File: src/rtl/hdc_pkg.sv
// Shared definitions for the hyperdimensional classifier datapath.
// Contents:
//   - default geometry of the class-hypervector store
//   - helpers deriving frame count and index widths from that geometry
//   - state encoding of the class-hypervector streaming FSM
package hdc_pkg;

    localparam int HV_DIM_DEF      = 192;
    localparam int FRAME_W_DEF     = 64;
    localparam int NUM_CLASSES_DEF = 8;

    // Frames per hypervector. HV_DIM is expected to be a multiple of FRAME_W.
    function automatic int frames_per_vec(input int hv_dim, input int frame_w);
        return hv_dim / frame_w;
    endfunction

    // Width of an index over n items, never narrower than one bit.
    function automatic int idx_width(input int n);
        return (n <= 1) ? 1 : $clog2(n);
    endfunction

    typedef enum logic {
        IDLE   = 1'b0,
        STREAM = 1'b1
    } stream_state_t;

endpackage

File: src/rtl/hvec_frame_ram.sv
// Frame storage for the class-hypervector store.
// One synchronous write port, one combinational read port, and an
// asynchronous clear of every entry.
// Ports:
//   clk      rising-edge clock
//   rst_n    asynchronous active-low clear of the whole array
//   wr_en    write strobe (address assumed in range)
//   wr_addr  write entry index
//   wr_data  write payload
//   rd_addr  read entry index
//   rd_data  combinational read payload
module hvec_frame_ram #(
    parameter int DEPTH  = 24,
    parameter int WIDTH  = 64,
    parameter int ADDR_W = 5
) (
    input  logic              clk,
    input  logic              rst_n,
    input  logic              wr_en,
    input  logic [ADDR_W-1:0] wr_addr,
    input  logic [WIDTH-1:0]  wr_data,
    input  logic [ADDR_W-1:0] rd_addr,
    output logic [WIDTH-1:0]  rd_data
);

    logic [WIDTH-1:0] mem [DEPTH];

    always_ff @(posedge clk or negedge rst_n) begin
        if (!rst_n) begin
            for (int i = 0; i < DEPTH; i++) begin
                mem[i] <= '0;
            end
        end else if (wr_en) begin
            mem[wr_addr] <= wr_data;
        end
    end

    assign rd_data = mem[rd_addr];

endmodule

File: src/rtl/class_hvec_store.sv
// Writable class-hypervector store.
// Streams one class, or every class in sweep mode, frame by frame over a
// valid/ready interface, and accepts frame writes at any time.
// Ports:
//   clk, rst_n                       clock, asynchronous active-low reset
//   wr_en, wr_class, wr_frame, wr_data   frame write port
//   req_valid, req_ready, req_sweep, req_class   read request handshake
//   out_valid, out_ready             output frame handshake
//   out_data, out_class, out_frame   presented frame and its position
//   out_last_frame                   presented frame is the last of its vector
//   out_last                         presented frame ends the transaction
//   err                              one-cycle pulse per illegal request/write
module class_hvec_store
    import hdc_pkg::*;
#(
    parameter int NUM_CLASSES   = NUM_CLASSES_DEF,
    parameter int HV_DIM        = HV_DIM_DEF,
    parameter int FRAME_W       = FRAME_W_DEF,
    localparam int NUM_FRAMES   = frames_per_vec(HV_DIM, FRAME_W),
    localparam int CLASS_W      = idx_width(NUM_CLASSES),
    localparam int FIDX_W       = idx_width(NUM_FRAMES)
) (
    input  logic               clk,
    input  logic               rst_n,
    input  logic               wr_en,
    input  logic [CLASS_W-1:0] wr_class,
    input  logic [FIDX_W-1:0]  wr_frame,
    input  logic [FRAME_W-1:0] wr_data,
    input  logic               req_valid,
    output logic               req_ready,
    input  logic               req_sweep,
    input  logic [CLASS_W-1:0] req_class,
    output logic               out_valid,
    input  logic               out_ready,
    output logic [FRAME_W-1:0] out_data,
    output logic [CLASS_W-1:0] out_class,
    output logic [FIDX_W-1:0]  out_frame,
    output logic               out_last_frame,
    output logic               out_last,
    output logic               err
);

    localparam int DEPTH  = NUM_CLASSES * NUM_FRAMES;
    localparam int ADDR_W = idx_width(DEPTH);
    localparam logic [FIDX_W-1:0]  LAST_FRAME = FIDX_W'(NUM_FRAMES - 1);
    localparam logic [CLASS_W-1:0] LAST_CLASS = CLASS_W'(NUM_CLASSES - 1);

    stream_state_t state, state_nx;

    logic               sweep_mode;
    logic               req_legal, wr_legal;
    logic               req_fire, out_fire, load_en;
    logic [CLASS_W-1:0] ld_class;
    logic [FIDX_W-1:0]  ld_frame;
    logic               ld_sweep, ld_last;
    logic [ADDR_W-1:0]  wr_addr, rd_addr;
    logic [FRAME_W-1:0] rd_data, ld_data;

    assign req_legal = req_sweep || (int'(req_class) < NUM_CLASSES);
    assign wr_legal  = (int'(wr_class) < NUM_CLASSES) && (int'(wr_frame) < NUM_FRAMES);
    assign req_fire  = req_valid && req_ready;
    assign out_fire  = out_valid && out_ready;
    // The final frame's handshake ends the transaction, so nothing is reloaded.
    assign load_en   = (req_fire && req_legal) || (out_fire && !out_last);

    hvec_frame_ram #(
        .DEPTH  (DEPTH),
        .WIDTH  (FRAME_W),
        .ADDR_W (ADDR_W)
    ) u_ram (
        .clk     (clk),
        .rst_n   (rst_n),
        .wr_en   (wr_en && wr_legal),
        .wr_addr (wr_addr),
        .wr_data (wr_data),
        .rd_addr (rd_addr),
        .rd_data (rd_data)
    );

    // Position of the frame to load into the output register next.
    always_comb begin
        ld_class = out_class;
        ld_frame = out_frame;
        ld_sweep = sweep_mode;
        if (state == IDLE) begin
            ld_sweep = req_sweep;
            ld_frame = '0;
            // Illegal class never loads; pin it to 0 to keep the read in range.
            ld_class = (req_sweep || !req_legal) ? '0 : req_class;
        end else if (out_frame == LAST_FRAME) begin
            ld_frame = '0;
            if (sweep_mode) begin
                ld_class = out_class + 1'b1;
            end
        end else begin
            ld_frame = out_frame + 1'b1;
        end
    end

    assign ld_last = (ld_frame == LAST_FRAME) && (!ld_sweep || (ld_class == LAST_CLASS));
    assign wr_addr = ADDR_W'(int'(wr_class) * NUM_FRAMES + int'(wr_frame));
    assign rd_addr = ADDR_W'(int'(ld_class) * NUM_FRAMES + int'(ld_frame));
    // A write landing on the frame being loaded this edge wins over stored data.
    assign ld_data = (wr_en && wr_legal && (wr_addr == rd_addr)) ? wr_data : rd_data;

    // State register
    always_ff @(posedge clk or negedge rst_n) begin
        if (!rst_n) begin
            state <= IDLE;
        end else begin
            state <= state_nx;
        end
    end

    // Next-state logic
    always_comb begin
        state_nx = state;
        unique case (state)
            IDLE:    if (req_fire && req_legal) state_nx = STREAM;
            STREAM:  if (out_fire && out_last)  state_nx = IDLE;
            default: state_nx = IDLE;
        endcase
    end

    // FSM outputs
    always_comb begin
        req_ready = rst_n && (state == IDLE);
        out_valid = (state == STREAM);
    end

    // Output register: a snapshot taken when a frame is loaded, held otherwise.
    always_ff @(posedge clk or negedge rst_n) begin
        if (!rst_n) begin
            out_data       <= '0;
            out_class      <= '0;
            out_frame      <= '0;
            out_last_frame <= 1'b0;
            out_last       <= 1'b0;
            sweep_mode     <= 1'b0;
            err            <= 1'b0;
        end else begin
            err <= (wr_en && !wr_legal) || (req_fire && !req_legal);
            if (load_en) begin
                out_data       <= ld_data;
                out_class      <= ld_class;
                out_frame      <= ld_frame;
                out_last_frame <= (ld_frame == LAST_FRAME);
                out_last       <= ld_last;
                sweep_mode     <= ld_sweep;
            end
        end
    end

endmodule

File: config.mk
export PLATFORM = asap7
export DESIGN_NAME = class_hvec_store
export DESIGN_NICKNAME = d
export VERILOG_FILES = /design/src/rtl/hdc_pkg.sv /design/src/rtl/hvec_frame_ram.sv /design/src/rtl/class_hvec_store.sv
export SDC_FILE = /design/constraint.sdc
export NUM_CORES = 2
export LEC_CHECK = 0
export BUFFER_PORTS_ARGS = -buffer_cell BUFx2_ASAP7_75t_R
export CORE_ASPECT_RATIO = 1.75
export CORE_MARGIN = 0.75
export CORE_UTILIZATION = 45
export CORNER = BC
export CTS_BUF_LIST = BUFx4_ASAP7_75t_R BUFx8_ASAP7_75t_R
export CTS_CLUSTER_DIAMETER = 20
export DETAILED_ROUTE_END_ITERATION = 10
export SETUP_SLACK_MARGIN = 5.0
export SLEW_MARGIN = 20
export SYNTH_ARGS = -nofsm -noshare
export SYNTH_HDL_FRONTEND = slang
export SYNTH_SLANG_ARGS = --single-unit
File: constraint.sdc
# times in ps, capacitances in fF
create_clock -name clk -period 1230 [get_ports clk]
set_input_delay 184.5 -clock clk [delete_from_list [all_inputs] [get_ports clk]]
set_output_delay 184.5 -clock clk [all_outputs]
set_load 2 [all_outputs]
==> run summary <==
Nets: 9201
Resize count post-CTS: 0
Worst setup margin: 494 ps
Die Span Y: 69.4 µm
RSZ-0062 raised after global routing: false
Vias in the first global route: 74400
WL/cell: 3.33 µm
Post CTS Setup Buffer Count: 0
Area of the multi-input gates: 511 µm²
Synthesized area per cell: 0.151 µm²
Largest stage delay, worst path: 58 ps
Worst EP arrival: 813 ps
Share of layout cells above drive strength 1: 0.198
FILL cells: 13200
Final Critical Period: 736 ps
Status: finished with violations
Crit. End Element: flip-flop
Reg area: 610 µm²
Clk sinks: 1609
Fraction of registers with async set/reset: 1.00
Critical path depth: 16
Hold Crit Class: flip-flop to flip-flop
Via/cell ratio: 8.43
Maximum achievable frequency: 1360 MHz
Design Area, Final: 0.00129 mm²
CTS tree: built
Failing checks: slew limit
Final core occ: 0.490
Clock Tree Root: BUFx8
Core area: 0.00263 mm²
Critical path required time: 1307 ps
Synth top cells by count: AO21x1, DFFASRHQNx1, NOR2x1
Max-cap viol count: 0
Vias: 83100
GRT Total Usage: 0.138
Htree depth: 4
Std cell rows: 251
Worst-Margin Slew: 328 ps
Post-DP HPWL: 18300 µm
CP Cell Sequence: BUFx2 > INVx1 > AND2x2 > AO32x1 > FAx1 > BUFx3 > OR5x1 > XNOR2x2 > XNOR2x1 > XNOR2x2 > BUFx6f > NAND2x2 > BUFx3 > OR3x1 > AND4x1 > OAI22x1
Initial drt markers: 2471
Post-synthesis cell area: 0.00118 mm²
Clock-pin slew on the worst setup and hold paths: 11 ps
Part of the cycle the worst path needs: 0.599
Number of hold violations in the final report: 0
Distinct cells, synth: 39
Top post-synthesis cells by area: DFFASRHQNx1, AO21x1, NOR2x1, BUFx2, AND2x2
1st-pass router iterations: 5
Most common cell in the netlist: AO21x1
Cell family with most CP delay: simple AND/OR/NAND/NOR gates
I/O pins: 152
P&R area growth vs syn: 8.73%
Top cell type's share of synthesized area: 0.515
ANT nets after route: 0
Antenna fix cells: 0
Cells on worst reg2reg path: 15
Clock skew: 7.05 ps
Post-synthesis sequential area ratio: 0.515
Cell Area, Placed: 0.00124 mm²
Setup WS pre-CTS: 436 ps
Critical path peak fanout: 52
CTS Buffer Depth: 4
GRT overflow: 0
Setup_tns: 0 ps
WL final: 32900 µm
Syn Inst Count: 7845
Final setup fails: 0
Number of port buffers: 151
Slowest-stage cell, CP: FAx1
TritonCTS Buffers: 179
DR DRC count: 0
Kind of start point of the critical path: primary input
Slew Limit Fails: 26
Synth Flop Type: DFFASRHQNx1
Synth area leader: DFFASRHQNx1
Initial core utilization: 0.451
Synth Warn #: 1
Yosys reg bits: 1609
WHS Path Cells: 1
Crit path buf inv count: 5
Worst slew margin: -0.0237
Die width: 40.3 µm
Largest net degree at the start of global routing: 125
Skew-Pair Late Insertion Delay: 96 ps
Die area: 0.00279 mm²
Crit Path Class: primary input to flip-flop
CTS Hold Bufs: 0
GPL Wtd Cong: 0.562
First-pass GRT wire length: 47500 µm
## state kept, by name, indices dropped and copies added, names as in the netlist
signal,flops
u_ram.mem,1536
out_valid,1
out_class,3
sweep_mode,1
err,1
out_data,64
out_last_frame,1
out_last,1
out_frame,1
## layout by cell type (no fill, tap or decap), types with 4 or more instances in the layout
| cell | instances |
|---|---|
| OAI21x1 | 65 |
| XNOR2x2 | 11 |
| INVx1 | 83 |
| AND2x2 | 607 |
| BUFx3 | 102 |
| OR3x1 | 183 |
| BUFx4 | 65 |
| BUFx6f | 39 |
| AND3x1 | 22 |
| OAI22x1 | 64 |
| AND4x2 | 5 |
| OA22x2 | 166 |
| BUFx16f | 10 |
| AND4x1 | 58 |
| AND2x4 | 20 |
| OA21x2 | 11 |
| AO21x1 | 1924 |
| DFFASRHQNx1 | 1609 |
| INVx2 | 10 |
| BUFx8 | 216 |
| OR2x2 | 4 |
| TIEHIx1 | 1609 |
| NAND2x1 | 12 |
| AND3x2 | 6 |
| AO221x1 | 219 |
| OR5x1 | 5 |
| OA33x2 | 7 |
| BUFx2 | 150 |
| NOR2x1 | 1538 |
| OA211x2 | 381 |
| NAND2x2 | 5 |
## path summary, 6_finish.rpt
kind | startpoint | endpoint | slack (ps)
setup / recovery | req_sweep | out_data[15]$_DFFE_PN0P_ | 494
hold / removal | out_data[53]$_DFFE_PN0P_ | out_data[53]$_DFFE_PN0P_ | 40
setup reg to reg | out_last_frame$_DFFE_PN0P_ | out_data[15]$_DFFE_PN0P_ | 512
hold reg to reg | out_data[53]$_DFFE_PN0P_ | out_data[53]$_DFFE_PN0P_ | 40
max in group asynchronous | rst_n | u_ram.mem[1340]$_DFFE_PN0P_ | 829
min in group asynchronous | rst_n | u_ram.mem[1428]$_DFFE_PN0P_ | 95
## logic make-up (layout without fill, tap and decap cells)
logic type                 Yosys count  after routing  share of synthesized area
AOI/OAI and AO/OA                 2847           2847                      0.244
buffers and inverters              902            681                     0.0546
DFF                               1609           1609                      0.515
other                                1           1609                  0.0000369
adders and majority gates            3              3                   0.000517
and+or+nand+nor                   2470           2470                      0.184
xor gates and xnor gates            13             13                    0.00179
## routing by layer
metal	GRT usage	up-vias	wire length [µm]
M1	-	28000	-
M2	0.302	49000	10900
M3	0.320	5629	18000
M4	0.0233	484	3250
M5	0.0211	0	690
M6	0	0	0
M7	0	-	0
## per-stage QoR
step	cells	hold slack [ps]
floorplan	9453	37.3
global placement	9557	38.9
detailed placement	9557	39.3
CTS	9850	39.8
global route	9860	41.0
finish	9860	40.1
## area by class of cell
| class | count | share of cell area |
|---|---|---|
| Clock buffer | 280 | 0.0344 |
| Clock inverter | 13 | 0.000634 |
| Inverter | 86 | 0.00303 |
| Multi-Input combinational cell | 5333 | 0.397 |
| Sequential cell | 1609 | 0.474 |
| Tap cell | 628 | 0.0142 |
| Tie cell | 1609 | 0.0547 |
| Timing Repair Buffer | 302 | 0.0225 |
Power is not shown: default switching activity piles up to over one toggle a cycle in this logic, so the estimate is an artifact.
